## src/rtl/spi_arb_pkg.sv

```systemverilog
// Shared constants for the SPI write-channel arbiter: state encoding,
// channel numbering and default sizing.
package spi_arb_pkg;

    // Arbiter states
    localparam logic [2:0] IDLE      = 3'd0;
    localparam logic [2:0] ISSUE     = 3'd1;
    localparam logic [2:0] WAIT_BUSY = 3'd2;
    localparam logic [2:0] WAIT_DONE = 3'd3;
    localparam logic [2:0] GAP       = 3'd4;

    // SPI channel numbering
    localparam logic CH_ADF4002 = 1'b0;
    localparam logic CH_LMX2594 = 1'b1;

    // Default sizing
    localparam int unsigned DEF_NUM_REQ = 3;
    localparam int unsigned DEF_DATA_W  = 24;
    localparam int unsigned DEF_TIMEOUT = 1024;
    localparam int unsigned DEF_GAP_CYC = 4;

    // Width of a requester index; a single requester still needs one bit.
    function automatic int unsigned idx_width(input int unsigned n);
        return (n > 1) ? $clog2(n) : 1;
    endfunction

endpackage

```

## src/rtl/rr_pick.sv

```systemverilog
// Combinational requester selector: round-robin from a pointer, or fixed
// priority where the lowest index wins.
module rr_pick
    import spi_arb_pkg::*;
#(
    parameter int unsigned NUM_REQ = DEF_NUM_REQ,
    parameter int unsigned IDX_W   = idx_width(NUM_REQ)
) (
    input  logic [NUM_REQ-1:0] req,
    input  logic [IDX_W-1:0]   ptr,
    input  logic               mode,
    output logic               valid,
    output logic [IDX_W-1:0]   index
);

    int unsigned pos;

    // Walk candidates from the least preferred to the most preferred so the
    // last hit (the preferred one) is what remains in index.
    always_comb begin
        valid = |req;
        index = '0;
        pos   = 0;
        for (int i = NUM_REQ - 1; i >= 0; i--) begin
            if (mode) begin
                pos = 32'(i);
            end else begin
                pos = 32'(ptr) + 32'(i);
                if (pos >= NUM_REQ) begin
                    pos = pos - NUM_REQ;
                end
            end
            if (req[pos]) begin
                index = IDX_W'(pos);
            end
        end
    end

endmodule

```

## src/rtl/spi_arbiter.sv

```systemverilog
// Shares the two SPI write channels (ch0 ADF4002, ch1 LMX2594) between
// several requesters. One 24-bit write per grant, one transaction in flight,
// with a timeout on the master handshake and a forced CS-high gap after it.
module spi_arbiter
    import spi_arb_pkg::*;
#(
    parameter int unsigned NUM_REQ = DEF_NUM_REQ,
    parameter int unsigned DATA_W  = DEF_DATA_W,
    parameter int unsigned TIMEOUT = DEF_TIMEOUT,
    parameter int unsigned GAP_CYC = DEF_GAP_CYC
) (
    input  logic                      clk,
    input  logic                      rst,
    input  logic                      prio_mode,
    input  logic [NUM_REQ-1:0]        req,
    input  logic [NUM_REQ-1:0]        req_ch,
    input  logic [NUM_REQ*DATA_W-1:0] req_data,
    output logic [NUM_REQ-1:0]        ack,
    output logic [NUM_REQ-1:0]        done,
    output logic [NUM_REQ-1:0]        err,
    output logic                      busy,
    input  logic [1:0]                spi_ready,
    output logic [1:0]                spi_start,
    output logic                      spi_dir,
    output logic [DATA_W-1:0]         spi_data_tx,
    output logic [7:0]                spi_data_depth
);

    localparam int unsigned IDX_W = idx_width(NUM_REQ);
    localparam int unsigned TMO_W = $clog2(TIMEOUT + 1);
    localparam int unsigned GAP_W = $clog2(GAP_CYC + 1);

    logic [2:0]         state_q, state_d;
    logic [IDX_W-1:0]   grant_q, grant_d;
    logic               ch_q, ch_d;
    logic [DATA_W-1:0]  tx_q, tx_d;
    logic [IDX_W-1:0]   rr_ptr_q, rr_ptr_d;
    logic [TMO_W-1:0]   tmo_cnt_q, tmo_cnt_d;
    logic [GAP_W-1:0]   gap_cnt_q, gap_cnt_d;
    logic [NUM_REQ-1:0] ack_q, ack_d;
    logic [NUM_REQ-1:0] done_q, done_d;
    logic [NUM_REQ-1:0] err_q, err_d;
    logic [1:0]         start_q, start_d;

    logic               pick_valid;
    logic [IDX_W-1:0]   pick_idx;
    logic               ch_ready;
    logic               tmo_hit;

    rr_pick #(
        .NUM_REQ (NUM_REQ),
        .IDX_W   (IDX_W)
    ) u_pick (
        .req   (req),
        .ptr   (rr_ptr_q),
        .mode  (prio_mode),
        .valid (pick_valid),
        .index (pick_idx)
    );

    assign ch_ready = spi_ready[ch_q];
    assign tmo_hit  = (tmo_cnt_q == TMO_W'(TIMEOUT - 1));

    // Next-state logic for the grant / handshake / gap sequence
    always_comb begin
        state_d   = state_q;
        grant_d   = grant_q;
        ch_d      = ch_q;
        tx_d      = tx_q;
        rr_ptr_d  = rr_ptr_q;
        tmo_cnt_d = tmo_cnt_q;
        gap_cnt_d = gap_cnt_q;
        ack_d     = '0;
        done_d    = '0;
        err_d     = '0;
        start_d   = '0;

        unique case (state_q)
            IDLE: begin
                if (pick_valid) begin
                    grant_d         = pick_idx;
                    ch_d            = req_ch[pick_idx];
                    tx_d            = req_data[pick_idx*DATA_W +: DATA_W];
                    ack_d[pick_idx] = 1'b1;
                    if (!prio_mode) begin
                        rr_ptr_d = (pick_idx == IDX_W'(NUM_REQ - 1)) ? '0
                                                                      : pick_idx + IDX_W'(1);
                    end
                    state_d = ISSUE;
                end
            end
            // Not timed: a master that never becomes ready stalls here.
            ISSUE: begin
                if (ch_ready) begin
                    start_d   = {ch_q == CH_LMX2594, ch_q == CH_ADF4002};
                    tmo_cnt_d = '0;
                    state_d   = WAIT_BUSY;
                end
            end
            WAIT_BUSY: begin
                if (!ch_ready) begin
                    tmo_cnt_d = tmo_cnt_q + TMO_W'(1);
                    state_d   = WAIT_DONE;
                end else if (tmo_hit) begin
                    err_d[grant_q] = 1'b1;
                    gap_cnt_d      = '0;
                    state_d        = GAP;
                end else begin
                    tmo_cnt_d = tmo_cnt_q + TMO_W'(1);
                end
            end
            WAIT_DONE: begin
                if (ch_ready) begin
                    done_d[grant_q] = 1'b1;
                    gap_cnt_d       = '0;
                    state_d         = GAP;
                end else if (tmo_hit) begin
                    err_d[grant_q] = 1'b1;
                    gap_cnt_d      = '0;
                    state_d        = GAP;
                end else begin
                    tmo_cnt_d = tmo_cnt_q + TMO_W'(1);
                end
            end
            GAP: begin
                if (gap_cnt_q == GAP_W'(GAP_CYC - 1)) begin
                    state_d = IDLE;
                end else begin
                    gap_cnt_d = gap_cnt_q + GAP_W'(1);
                end
            end
            default: state_d = IDLE;
        endcase
    end

    // State registers; reset drops any in-flight transaction silently
    always_ff @(posedge clk) begin
        if (rst) begin
            state_q   <= IDLE;
            grant_q   <= '0;
            ch_q      <= 1'b0;
            tx_q      <= '0;
            rr_ptr_q  <= '0;
            tmo_cnt_q <= '0;
            gap_cnt_q <= '0;
            ack_q     <= '0;
            done_q    <= '0;
            err_q     <= '0;
            start_q   <= '0;
        end else begin
            state_q   <= state_d;
            grant_q   <= grant_d;
            ch_q      <= ch_d;
            tx_q      <= tx_d;
            rr_ptr_q  <= rr_ptr_d;
            tmo_cnt_q <= tmo_cnt_d;
            gap_cnt_q <= gap_cnt_d;
            ack_q     <= ack_d;
            done_q    <= done_d;
            err_q     <= err_d;
            start_q   <= start_d;
        end
    end

    assign ack            = ack_q;
    assign done           = done_q;
    assign err            = err_q;
    assign spi_start      = start_q;
    assign busy           = (state_q != IDLE);
    assign spi_dir        = 1'b0;
    assign spi_data_tx    = tx_q;
    assign spi_data_depth = 8'(DATA_W);

endmodule

```

## config.mk

```make
export PLATFORM = ihp-sg13g2
export DESIGN_NAME = spi_arbiter
export DESIGN_NICKNAME = d
export VERILOG_FILES = /design/src/rtl/spi_arb_pkg.sv /design/src/rtl/rr_pick.sv /design/src/rtl/spi_arbiter.sv
export SDC_FILE = /design/constraint.sdc
export NUM_CORES = 1
export LEC_CHECK = 0
export ABC_CLOCK_PERIOD_IN_PS = 2500
export BUFFER_PORTS_ARGS = -buffer_cell sg13g2_buf_2
export CAP_MARGIN = 10
export CORE_MARGIN = 35
export CORE_UTILIZATION = 56
export CTS_BUF_LIST = sg13g2_buf_4 sg13g2_buf_8
export CTS_CLUSTER_SIZE = 5
export DETAILED_ROUTE_END_ITERATION = 12
export PLACE_DENSITY = 0.88
export REMOVE_ABC_BUFFERS = 1
export SLEW_MARGIN = 20
export SYNTH_ARGS = -nofsm -noshare
export SYNTH_HDL_FRONTEND = slang
export SYNTH_SLANG_ARGS = --single-unit
```

## constraint.sdc

```tcl
create_clock -name clk -period 2.5 [get_ports clk]
set_clock_uncertainty 0.1 [all_clocks]
set_input_delay 0.375 -clock clk [delete_from_list [all_inputs] [get_ports clk]]
set_output_delay 0.375 -clock clk [all_outputs]
set_load 0.01 [all_outputs]
```

## After elaboration in Yosys (flattened, before gate mapping)

Cells that the tools add are included.

- Word-level logic and storage cells: 112
- Bits in registers: 57
- Input bits: 83
- Output and inout port bits: 45

- Bitwise operators: 7
- Magnitude comparators: 11
- Shifts and indexed selects: 1
- Muxes and demuxes: 45
- Equality and inequality tests: 13
- Reduce and logical (&&, ||, !) cells: 15
- Multipliers: 1
- $add $sub $neg: 8

Operators with widths:

| operator | number |
|---|---|
| two-way mux 32 bit | 6 |
| < comparator 32 x 3 -> 1 bit (second input constant) | 3 |
| indexed part select 72 x 8 -> 24 bit | 1 |
| greater-or-equal comparator 32 x 2 -> 1 bit (second input constant) | 2 |
| subtractor 32 x 2 -> 32 bit (second input constant) | 2 |
| two-way mux 11 bit | 4 |
| two-way mux 3 bit | 13 |
| case mux 11 bit (3 select lines) | 1 |
| case mux 3 bit (5 select lines) | 1 |
| != test 2 bit (second input constant) | 6 |
| AND reduction 3 bit | 4 |
| OR reduction 3 bit | 4 |
| adder 11 x 1 -> 11 bit (second input constant) | 1 |
| equality test 11 x 10 -> 1 bit (second input constant) | 1 |
| equality test 3 x 2 -> 1 bit (second input constant) | 3 |
| case mux 3 bit (3 select lines) | 1 |
| nonzero test 3 bit | 3 |
| binary-select mux 1 bit (select 2 bit) | 4 |
| two-way mux 1 bit | 8 |
| two-way mux 2 bit | 4 |
| NOT 1 bit | 7 |
| < comparator 2 x 3 -> 1 bit (second input constant) | 2 |
| case mux 3 bit (2 select lines) | 1 |
| demux 1 bit (select 2 bit) | 2 |
| 15 further kinds | 17 |

## Longest topological paths before layout

Gate-level depths: netlist of the first run.

- Depth in word-level cells: 13
- Depth in mapped cells: 7

## Modules after synthesis

A second synthesis of the first run with hierarchy kept.

- Cell total of the unflattened synthesis: 348
- Area total of the unflattened synthesis: 5,782.4 µm²

By module, submodules not included:

| module | instances | area an instance (µm²) | cells an instance | seq. area each (µm²) |
|---|---|---|---|---|
| spi_arbiter | 1 | 5,679.0 | 337 | 2,792.4 |
| rr_pick | 1 | 103.4 | 11 | 0.0 |

## Least setup slack after synthesis of the first run

OpenSTA, ideal clock, no wires.

- Path type: in2reg
- Start point: input port req[1]
- End point: register tx_q[10] (netlist: spi_data_tx[10])
- Cell stages on the path: 7
- Arrival time: 1.181 ns
- Path slack: 1.100 ns
- Path buffers: 2
- Path through: inv_1 and3_1 o21ai_1 buf_2 buf_2 mux2_1 a21o_1

- Cells in the longest elaborated chain, start to end: 7
- Elaborated cells between the ends (all ways): 13
- Classes of those cells: mul (1); shift (1); mux (9); reduce/logical (2)

Ends and longest elaborated chain:

| element | RTL line | source |
|---|---|---|
| start, declared | spi_arbiter.sv:15 | `input logic [NUM_REQ-1:0] req,` |
| binary-select mux 1 bit (select 2 bit) | rr_pick.sv:33 | `if (req[pos]) begin` |
| two-way mux 1 bit (implied by the code) | rr_pick.sv:33 |  |
| two-way mux 2 bit (3 in series) | rr_pick.sv:33 |  |
| multiplier 2 x 2 -> 4 bit | spi_arbiter.sv:83 | `tx_d = req_data[pick_idx*DATA_W +: DATA_W];` |
| indexed part select 72 x 8 -> 24 bit | spi_arbiter.sv:83 |  |
| end signal, assigned | spi_arbiter.sv:154 | `tx_q <= tx_d;` |
| end, declared | spi_arbiter.sv:36 | `logic [DATA_W-1:0] tx_q, tx_d;` |

Parallel ways exist; a longest one is shown, timed or not. The select of a mux whose other input is x is not followed.
A chain may end at the register's enable or synchronous reset.

## Worst setup path after layout of the first run

- Start point: register state_q[2]
- End point: register tx_q[6] (netlist: spi_data_tx[6])

- Cells in the longest elaborated chain, start to end: 2

Ends and longest elaborated chain:

| element | RTL line | source |
|---|---|---|
| start, declared | spi_arbiter.sv:33 | `logic [2:0] state_q, state_d;` |
| start signal, assigned | spi_arbiter.sv:151 | `state_q <= state_d;` |
| zero test 3 bit | spi_arbiter.sv:78 | `unique case (state_q)` |
| AND reduction 2 bit (no source line) | n/a |  |

Every way passes these cells.

==> impl_results.md, run 1 <==
* WP data arrival at ~1.8 ns
* Final number of max-transition violations at 0
* Top cell type's share of synthesized area at 0.474
* Metal4 usage at 0.00136
* Area delta synth->final at 32.4%
* GRT Metal2 Usage at 0.200
* Post-synthesis cell count at between 300 and 400
* Clock buffer depth at 2
* FMAX at about 600 MHz
* Yosys top cell by area: dfrbpq_1
* P_int at around 0.0020 W
* Setup Buffers After CTS at 0
* Initial core utilization at 0.587
* Die ar. at between 20000 and 30000 sq um
* Logic pwr share at 0.140
* Clock Power Share at 0.309
* Final setup viols at 0
* YS warnings at 1
* Max-fanout violation count at 1
* Clk sinks at 57
* Violated checks: max-fanout violations
* Post-Route Utilization at 0.777
* First-pass GRT wire length at about 24000 um
* Power share of the sequential group at 0.551
* Seq/Total Area, Yosys at 0.474
* Share of cells above drive strength 1 at 0.240
* Setup CP Type: flip-flop to flip-flop
* Avg Inst Size Synth at ~16 sq um
* CP max FO at 8
* Top Usage Layer GRT: Metal2
* DR iter-0 viols at between 150 and 200
* Max cap viols at 0
* Wire per inst at between 20 and 30 um
* Rel. slew slack at 0.829
* Clock insertion delay at the later pin of the skew report at approximately 0.33 ns
* Static leakage at 185 nW
* Drt pass-1 iters at 4
* # hold bufs at CTS at 0
* Chip height at 173 um
* Final Cycle Share at 0.667
* CP startpoint: state_q[2]$_SDFFE_PP0P_
* Startpoint types: flip-flop
* Max VDD drop at about 5.1 mV
* Worst Max-Slew Pin Slew at 0.428 ns
* Psw at ~0.00050 W
* Number of global-route vias before repair at 3184
* Gpl congestion at around 0.6
* Worst hold-check path type: primary input to flip-flop
* Reg2reg path depth at 7
* Clock-pin transition on the worst setup and hold timing paths at ~0.03 ns
* Final net count at 656
* Diodes inserted at 0
* Antenna viol nets, final at 0
* Reg2reg start: state_q[2]$_SDFFE_PP0P_
* DR vias/cell at roughly 5.6
* DR vias at between 3000 and 4000
* Pwr dens at 317 nW/um^2
* GRT Total Usage at 0.0751
* Synthesized cell area at between 5000 and 6000 sq um
* CTS tree: done
* Row Count at 26
* Primary FF master, synth: dfrbpq_1
* TNS Setup at 0 ns
* Initial antenna violation count at 0
* Port bufs at between 100 and 150
* CTS root buffer: buf_4
* Status: finished, violations left
* Worst R2R End: spi_data_tx[6]$_SDFFE_PP0P_
* # resized after CTS at 0
* Worst setup path endpoint: spi_data_tx[6]$_SDFFE_PP0P_
* Unrepaired setup endpoints after global routing: no
* Residual DRC at 0
* # IOs at between 100 and 150
* Horiz. Die Dim at between 150 and 200 um
* #FFs+latches synth at 57
* Drt total wl at approximately 17000 um
* CP Capture Type: flip-flop
* Total CTS buffers at 17
* Final Hold Vio Count at 0
* Tap Cells at 0
* GR Util Metal3 at 0.109
* # H-tree levels at 4
* Top post-synthesis cells by area: dfrbpq_1 47%, mux2_1 8.3%, nand2_1 8.2%
* Area of the core at 10000 sq um
* Net Sw Frac at 0.204
* R2R Setup Slk at 0.83 ns
* Post-synth cell types at 27
* Final HPWL DP at about 14000 um
* Largest net degree at the start of global routing at 17
* GR Overflow Total at 0
* Final worst path period need at around 1.7 ns
* Critical Path RT at 2.61 ns
## flip-flops by register name, indices dropped and copies added, names as in the netlist
| signal | cells |
|---|---|
| ack | 3 |
| rr_ptr_q | 2 |
| tmo_cnt_q | 11 |
| spi_start | 2 |
| grant_q | 2 |
| spi_data_tx | 24 |
| err | 3 |
| done | 3 |
| ch_q | 1 |
| gap_cnt_q | 3 |
| state_q | 3 |
## cells in the final DEF (no fill, tap or decap), drive strengths merged
| cell type | count |
|---|---|
| buf | 161 |
| tielo | 7 |
| tiehi | 59 |
| and4 | 3 |
| and2 | 9 |
| dfrbpq | 57 |
| a21oi | 29 |
| mux2 | 27 |
| nor3 | 16 |
| nand2 | 67 |
| and3 | 3 |
| nor2b | 1 |
| or2 | 5 |
| nor4 | 1 |
| nand4 | 4 |
| nand2b | 8 |
| nor2 | 14 |
| or3 | 1 |
| o21ai | 42 |
| a21o | 27 |
| inv | 20 |
| nand3 | 11 |
| a221oi | 6 |
## Yosys cell counts, types with 9 or more instances
master / instances
nand2_1: 67
nor2_1: 14
a21oi_1: 29
inv_1: 13
buf_1: 18
dfrbpq_1: 57
nor3_1: 14
mux2_1: 27
o21ai_1: 42
a21o_1: 27
and2_1: 9
nand3_1: 11
## through the flow
step / setup slack, ns / area, sq um / hold WS (ns) / cells / power [W]
floorplan: 0.324 / 6110 / 0.150 / 410 / 0.00155
global placement: 0.717 / 7380 / 0.162 / 554 / 0.00170
detailed placement: 0.660 / 7380 / 0.162 / 554 / 0.00172
CTS: 0.828 / 7810 / 0.0979 / 578 / 0.00248
global route: 0.684 / 7810 / 0.0930 / 578 / 0.00256
finish: 0.833 / 7810 / 0.108 / 578 / 0.00248
## critical path, stage by stage (launching register included)
cell and delay, ns:
dfrbpq_1 0.23, nor3_2 0.14, inv_1 0.09, nor3_2 0.23, and2_1 0.24, buf_1 0.18, buf_1 0.19, a21o_1 0.15
## routing by layer
layer	vias to the layer above	wire [um]
Metal5	-	0
Metal4	0	764
Metal3	119	6810
Metal2	1470	9180
Metal1	1671	-
## worst min-delay path by stage
stage	to	cells past startpoint	slack, ns	startpoint
after floorplan	gap_cnt_q[2]$_SDFFE_PP0P_	2	0.15	gap_cnt_q[2]$_SDFFE_PP0P_
after global placement	gap_cnt_q[2]$_SDFFE_PP0P_	2	0.16	gap_cnt_q[2]$_SDFFE_PP0P_
after detailed placement	gap_cnt_q[2]$_SDFFE_PP0P_	2	0.16	gap_cnt_q[2]$_SDFFE_PP0P_
after CTS	spi_start[0]$_SDFF_PP0_	3	0.1	spi_ready[0]
after global routing	spi_start[0]$_SDFF_PP0_	3	0.09	spi_ready[0]
final	spi_start[0]$_SDFF_PP0_	3	0.11	spi_ready[0]
## cells by family after synthesis
group,share of synthesized area
flops,0.474
buf+inv,0.0545
simple gates,0.204
mux,0.0831
other cells,0.00246
compound gates,0.182
## power by group through the flow
stage	registers [W]	clock network, W	logic, W
CTS	0.00136	0.000775	0.000345
finish	0.00136	0.000766	0.000347
global route	0.00137	0.000813	0.000383
detailed placement	0.00137	0	0.000341
floorplan	0.00138	0	0.000173
global placement	0.00137	0	0.000332
## layout make-up
class                      instances  area, sq um
clock buffer                      17          392
clock inverter                     7         38.1
fill                             463         2240
inverter                          13         70.8
multi-input combinational        274         2770
sequential                        57         2790
tie                               66          479
timing repair buffer             144         1270
Note: power is estimated with default switching activity, not from simulation.
==> run 2: changes to the inputs <==
--- a/config.mk
+++ b/config.mk
@@ -5,15 +5,15 @@
 export SDC_FILE = /design/constraint.sdc
 export NUM_CORES = 1
 export LEC_CHECK = 0
-export ABC_CLOCK_PERIOD_IN_PS = 2500
+export ABC_CLOCK_PERIOD_IN_PS = 1300
 export BUFFER_PORTS_ARGS = -buffer_cell sg13g2_buf_2
 export CAP_MARGIN = 10
 export CORE_MARGIN = 35
-export CORE_UTILIZATION = 56
+export CORE_UTILIZATION = 47
 export CTS_BUF_LIST = sg13g2_buf_4 sg13g2_buf_8
 export CTS_CLUSTER_SIZE = 5
 export DETAILED_ROUTE_END_ITERATION = 12
-export PLACE_DENSITY = 0.88
+export PLACE_DENSITY = 0.79
 export REMOVE_ABC_BUFFERS = 1
 export SLEW_MARGIN = 20
 export SYNTH_ARGS = -nofsm -noshare
==> constraint.sdc (replaced) <==
create_clock -name clk -period 1.3 [get_ports clk]
set_clock_uncertainty 0.1 [all_clocks]
set_input_delay 0.195 -clock clk [delete_from_list [all_inputs] [get_ports clk]]
set_output_delay 0.195 -clock clk [all_outputs]
set_load 0.01 [all_outputs]
==> run 2 against run 1 <==
The flow still finishes with violations (max-fanout violations). Utilization down 7.2 points. Maximum frequency rose by 31%. Register-to-register slack lost 0.81 ns. Clock power rose by 91%. Cell area grew 6.9%. Global-route usage fell by 1.1 points. Sequential power is 92% higher. Via count is 3.3% higher. First-iteration DRC count down 24%. Worst hold slack worse by 0.092 ns.
==> impl_results.md, run 2 (same netlist as run 1, synthesis figures left out) <==
* GRT Total Usage at 0.0644 (-0.0107)
* Clock insertion delay at the later pin of the skew report at 0.33 ns (about the same)
* Max-fanout violation count at 1 (unchanged)
* Setup CP Type: flip-flop to flip-flop
* Antenna viol nets, final at 0 (unchanged)
* Final net count at 700 (+6.7%)
* Wire per inst at 26.6 um (-8.1%)
* Pwr Total at 0.00483 W (+95%)
* Area of the core at 11800 sq um (+18%)
* Clk sinks at 57 (unchanged)
* Rel. slew slack at 0.923 (+0.0939)
* Final Cycle Share at 0.982 (+0.315)
* Max reg flops at 24 (unchanged)
* # H-tree levels at 4 (unchanged)
* Clock buffer depth at 2 (unchanged)
* Number of global-route vias before repair at 3446 (+8.2%)
* Horiz. Die Dim at 182 um (+5.4%)
* CP Capture Type: flip-flop
* Final number of max-transition violations at 0 (unchanged)
* Final Hold Vio Count at 0 (unchanged)
* WP data arrival at 1.36 ns (-0.42 ns)
* Area delta synth->final at 41.5%
* Pwr dens at 579 nW/um^2 (+82%)
* DR vias at 3367 (+3.3%)
* Worst hold-check path type: primary input to flip-flop
* Total CTS buffers at 17 (unchanged)
* Share of cells above drive strength 1 at 0.273 (+0.0328)
* Critical Path RT at 1.39 ns (-1.22 ns)
* Residual DRC at 0 (unchanged)
* Clock-pin transition on the worst setup and hold timing paths at 0.03 ns (about the same)
* Gpl congestion at 0.611 (+2.1%)
* Tap Cells at 0 (unchanged)
* # IOs at 128 (unchanged)
* Post-Route Utilization at 0.705 (-0.0722)
* CTS tree: done
* Final HPWL DP at 13600 um (-0.86%)
* Placed Cells at 587 (+6.0%)
* Drt pass-1 iters at 4 (unchanged)
* Port bufs at 118 (unchanged)
* Worst Max-Slew Pin Slew at 0.193 ns (-0.235 ns)
* Hold WS at 0.0165 ns (-0.0920 ns)
* Initial core utilization at 0.498 (-0.0887)
* Max cap viols at 0 (unchanged)
* Largest net degree at the start of global routing at 17 (unchanged)
* Setup Slack @ Placement at -0.0518 ns (-0.712 ns)
* Final worst path period need at 1.28 ns (-0.391 ns)
* Violated checks: max-fanout violations
* Row Count at 28 (+7.7%)
* FMAX at 784 MHz (+31%)
* DR iter-0 viols at 149 (-24%)
* DR vias/cell at 5.41 (-4.0%)
* Startpoint types: flip-flop
* Worst setup margin at 0.0240 ns (-0.809 ns)
* Final setup viols at 0 (unchanged)
* Chip height at 182 um (+5.4%)
* Most common cell after layout, fill and taps aside: buf_2
* Diodes inserted at 0 (unchanged)
* Initial antenna violation count at 0 (unchanged)
* Die ar. at 33100 sq um (+11%)
* First-pass GRT wire length at 23900 um (about the same)
* GR Overflow Total at 0 (unchanged)
* Drt total wl at 16600 um (-1.1%)
* Status: finished, violations left
* CP max FO at 5 (-3)
* Most frequent cells in the layout: 130 x buf_2, 67 x nand2_1, 59 x tiehi, 57 x dfrbpq_1, 43 x buf_1
* Post-route insts no fill at 622 (+7.6%)
* CTS root buffer: buf_4
* Static leakage at 277 nW (+50%)
* Max VDD drop at 14.5 mV (+180%)
==> run 2: layout make-up <==
class	count	area, sq um
clock buffers	17	392
multi-input cells	274	2800
repair buffers	188	1770
inverters	13	70.8
fillers	554	3490
tie cells	66	479
flip-flops and latches	57	2790
clock inverters	7	38.1
==> run 2: per-layer routing <==
layer   share of wire  vias to the layer above  routed length, um  GRT usage
Metal1              -                     1759                  -          -
Metal2           0.53                     1549               8790      0.154
Metal3           0.45                       59               7500      0.108
Metal4          0.017                        0                276          0
Metal5              0                        -                  0          0
==> run 2: per-stage QoR <==
step	setup TNS [ns]	cell area (sq um)
3_3_place_gp	-0.600	7720
4_1_cts	0	8220
2_1_floorplan	-20.11	6110
5_1_grt	-0.0515	8340
6_report	0	8340
3_5_place_dp	-0.976	7720
==> run 2: report_power, final <==
| group | total, W | internal (W) | switching, W |
|---|---|---|---|
| logic | 0.000759 | 0.000361 | 0.000398 |
| registers | 0.00261 | 0.00256 | 0.0000502 |
| clock network | 0.00146 | 0.000941 | 0.000519 |
==> run 2: worst paths after layout <==
path	slack, ns	start	depth (start not counted)	to
hold / removal	0.02	req_data[47]	4	spi_data_tx[23]$_SDFFE_PP0P_
setup / recovery	0.02	tmo_cnt_q[3]$_SDFFE_PP0P_	7	tmo_cnt_q[7]$_SDFFE_PP0P_
setup reg to reg	0.02	tmo_cnt_q[3]$_SDFFE_PP0P_	7	tmo_cnt_q[7]$_SDFFE_PP0P_
hold reg to reg	0.18	gap_cnt_q[2]$_SDFFE_PP0P_	2	gap_cnt_q[2]$_SDFFE_PP0P_
==> run 2: critical path, cell delays in order (launching register included) <==
cell      delay [ns]
dfrbpq_1        0.18
and4_1          0.18
and4_2          0.21
buf_2           0.10
buf_1           0.08
or2_1           0.08
a21oi_1         0.09
o21ai_1         0.12
==> run 2: timing repair <==
action	4_1_cts	5_1_grt
endpoints found under the hold margin	3	1
setup endpoints to repair	24	47
gates resized for setup	0	15
setup buffers	1	6
hold buffers	3	1
pin swaps	1	6
==> run 3: changes to the inputs <==
--- a/config.mk
+++ b/config.mk
@@ -13,6 +13,7 @@
 export CTS_BUF_LIST = sg13g2_buf_4 sg13g2_buf_8
 export CTS_CLUSTER_SIZE = 5
 export DETAILED_ROUTE_END_ITERATION = 12
+export HOLD_SLACK_MARGIN = 0.15
 export PLACE_DENSITY = 0.79
 export REMOVE_ABC_BUFFERS = 1
 export SLEW_MARGIN = 20
==> run 3 against run 2 <==
The run still ends with max-fanout violations unresolved. Combinational power is 28% higher. Total power is 5.5% higher. Setup slack worse by 0.0053 ns. Non-clock buffer count is 76 higher. Global-route usage is 2.4 points higher. Count of clock-buffer cells in the layout stayed put. Critical path depth stayed put. Die area stayed put. Sequential share of layout area is 4.5 points lower. Via count is 26% higher. Sequential power hardly changed. Clock power is 3% higher. Critical endpoint is now spi_data_tx[20]$_SDFFE_PP0P_. Critical path type unchanged.
==> impl_results.md, run 3 (same netlist as run 1, synthesis figures left out) <==
* Unrepaired setup endpoints after global routing: yes
* Antenna viol nets, final at 0 (unchanged)
* Tap Cells at 0 (unchanged)
* Area delta synth->final at 63.3%
* Wire length on Metal4 at 3020 um (+990%)
* Total CTS buffers at 17 (unchanged)
* Diodes inserted at 0 (unchanged)
* Horiz. Die Dim at 182 um (unchanged)
* Worst Max-Slew Pin Slew at 0.195 ns (+0.00224 ns)
* Max reg flops at 24 (unchanged)
* Post-route insts no fill at 698 (+12%)
* Largest net degree at the start of global routing at 17 (unchanged)
* Max-fanout violation count at 1 (unchanged)
* Reg2reg path depth at 7 (unchanged)
* Reg2reg start: rr_ptr_q[0]$_SDFFE_PP0P_
* Worst hold-check path type: flip-flop to flip-flop
* Final setup viols at 0 (unchanged)
* Area of the multi-input gates at 2810 sq um (+0.52%)
* FF+latch area at 2790 sq um (about the same)
* Final Hold Vio Count at 0 (unchanged)
* Clock buffer depth at 2 (unchanged)
* R2R Setup Slk at 0.02 ns (about the same)
* Residual DRC at 0 (unchanged)
* Final Cycle Share at 0.986 (+0.00404)
* Setup CP Type: flip-flop to flip-flop
* Initial core utilization at 0.498 (unchanged)
* Most frequent cells in the layout: 128 x buf_2, 79 x dlygate4sd3_1, 66 x nand2_1, 59 x tiehi, 56 x dfrbpq_1
* Max VDD drop at 9.47 mV (-34%)
* Startpoint types: flip-flop
* Area of the core at 11800 sq um (unchanged)
* Worst Hold Path Cells at 2 (-2)
* Clock-pin transition on the worst setup and hold timing paths at 0.03 ns (about the same)
* Most common cell after layout, fill and taps aside: buf_2
* DR iter-0 viols at 267 (+79%)
* Hold Path Origin: gap_cnt_q[2]$_SDFFE_PP0P_
* GR Overflow Total at 0 (unchanged)
* Die ar. at 33100 sq um (unchanged)
* Wl on Metal2 at 11400 um (+30%)
* Clock insertion delay at the later pin of the skew report at 0.33 ns (about the same)
* Port bufs at 118 (unchanged)
* Wire per inst at 32.9 um (+24%)
* Gpl congestion at 0.611 (unchanged)
* # IOs at 128 (unchanged)
* Hold WS at 0.184 ns (+0.168 ns)
* First-pass GRT wire length at 32000 um (+34%)
* # H-tree levels at 4 (unchanged)
* Worst R2R End: spi_data_tx[20]$_SDFFE_PP0P_
* Final worst path period need at 1.28 ns (+0.00526 ns)
* CTS root buffer: buf_4
* GRT Total Usage at 0.0886 (+0.0242)
* Metal3 Routed Length at 8510 um (+14%)
* FMAX at 780 MHz (-0.41%)
* CTS tree: done
* Pwr dens at 529 nW/um^2 (-8.6%)
* Clk sinks at 57 (unchanged)
* Hold path endpoint: gap_cnt_q[2]$_SDFFE_PP0P_
* Number of global-route vias before repair at 4026 (+17%)
* Final net count at 776 (+11%)
* WP data arrival at 1.40 ns (+0.04 ns)
* Final HPWL DP at 13600 um (unchanged)
* DR vias at 4254 (+26%)
* Final number of max-transition violations at 0 (unchanged)
* CP Capture Type: flip-flop
* Rel. slew slack at 0.922 (about the same)
* Drt total wl at 23000 um (+39%)
* DR vias/cell at 6.09 (+13%)
* Static leakage at 237 nW (-15%)
* Row Count at 28 (unchanged)
* Critical Path RT at 1.42 ns (+0.03 ns)
* Drt pass-1 iters at 4 (unchanged)
* Placed Cells at 587 (unchanged)
* Chip height at 182 um (unchanged)
* Violated checks: max-fanout violations
* CP max FO at 8 (+3)
* Max cap viols at 0 (unchanged)
* Share of cells above drive strength 1 at 0.255 (-0.0183)
* Initial antenna violation count at 0 (unchanged)
* FILL cells at 408 (-26%)
* Status: finished, violations left
-- run 3: power breakdown --
part,internal [W],total [W],switching [W]
Clock,0.000942,0.00150,0.000558
Combinational,0.000494,0.000973,0.000479
Sequential,0.00256,0.00262,0.0000600
Total,0.00399,0.00509,0.00110
-- run 3: layout make-up --
cell class                 instances  share of cell area
clock buffer                      17              0.0407
clock inverter                     7             0.00396
inverter                          13             0.00773
multi-input combinational        274               0.292
sequential                        57               0.290
tie                               66              0.0497
timing repair buffer             264               0.315
-- run 3: repair_timing --
item,4_1_cts,5_1_grt
gates cloned,0,0
gates resized for setup,0,27
setup buffers,1,7
setup endpoints to repair,24,48
pin swaps,1,9
endpoints found under the hold margin,29,0
hold buffers,79,0
-- run 3: routing by layer --
metal | vias to the layer above | share of wire | track usage
Metal4 | 0 | 0.13 | 0.0164
Metal5 | - | 0 | 0
Metal1 | 1910 | - | -
Metal2 | 1986 | 0.50 | 0.236
Metal3 | 358 | 0.37 | 0.116
-- run 3: critical path: stages (launching register included) --
cell,delay [ns]
dfrbpq_2,0.21
nor2_2,0.08
a21oi_2,0.07
o21ai_1,0.17
buf_4,0.18
buf_4,0.13
o21ai_1,0.09
a21o_1,0.12
-- run 3: how the worst max path moves through the flow --
stage                                    from                            to  slack [ns]  cells past startpoint
floorplan                              req[1]             ch_q$_SDFFE_PP0P_       -0.70                      5
global placement      state_q[2]$_SDFFE_PP0P_  spi_data_tx[12]$_SDFFE_PP0P_       -0.03                      6
detailed placement    state_q[2]$_SDFFE_PP0P_  spi_data_tx[21]$_SDFFE_PP0P_       -0.05                      6
CTS                 tmo_cnt_q[3]$_SDFFE_PP0P_             err[0]$_SDFF_PP0_       0.005                      5
global route         rr_ptr_q[0]$_SDFFE_PP0P_  spi_data_tx[23]$_SDFFE_PP0P_       -0.03                      7
finish               rr_ptr_q[0]$_SDFFE_PP0P_  spi_data_tx[20]$_SDFFE_PP0P_        0.02                      7
-- run 3: stage by stage --
stage | util | worst slack (ns) | setup TNS (ns) | instance area (sq um) | total power, W
after floorplan | - | -0.696 | -20.11 | 6110 | 0.00298
after global placement | 0.652 | -0.0294 | -0.600 | 7720 | 0.00333
final | 0.813 | 0.0187 | 0 | 9630 | 0.00509
after detailed placement | 0.652 | -0.0518 | -0.976 | 7720 | 0.00335
after global routing | 0.813 | -0.0335 | -0.235 | 9630 | 0.00524
after CTS | 0.800 | 0.00505 | 0 | 9470 | 0.00497
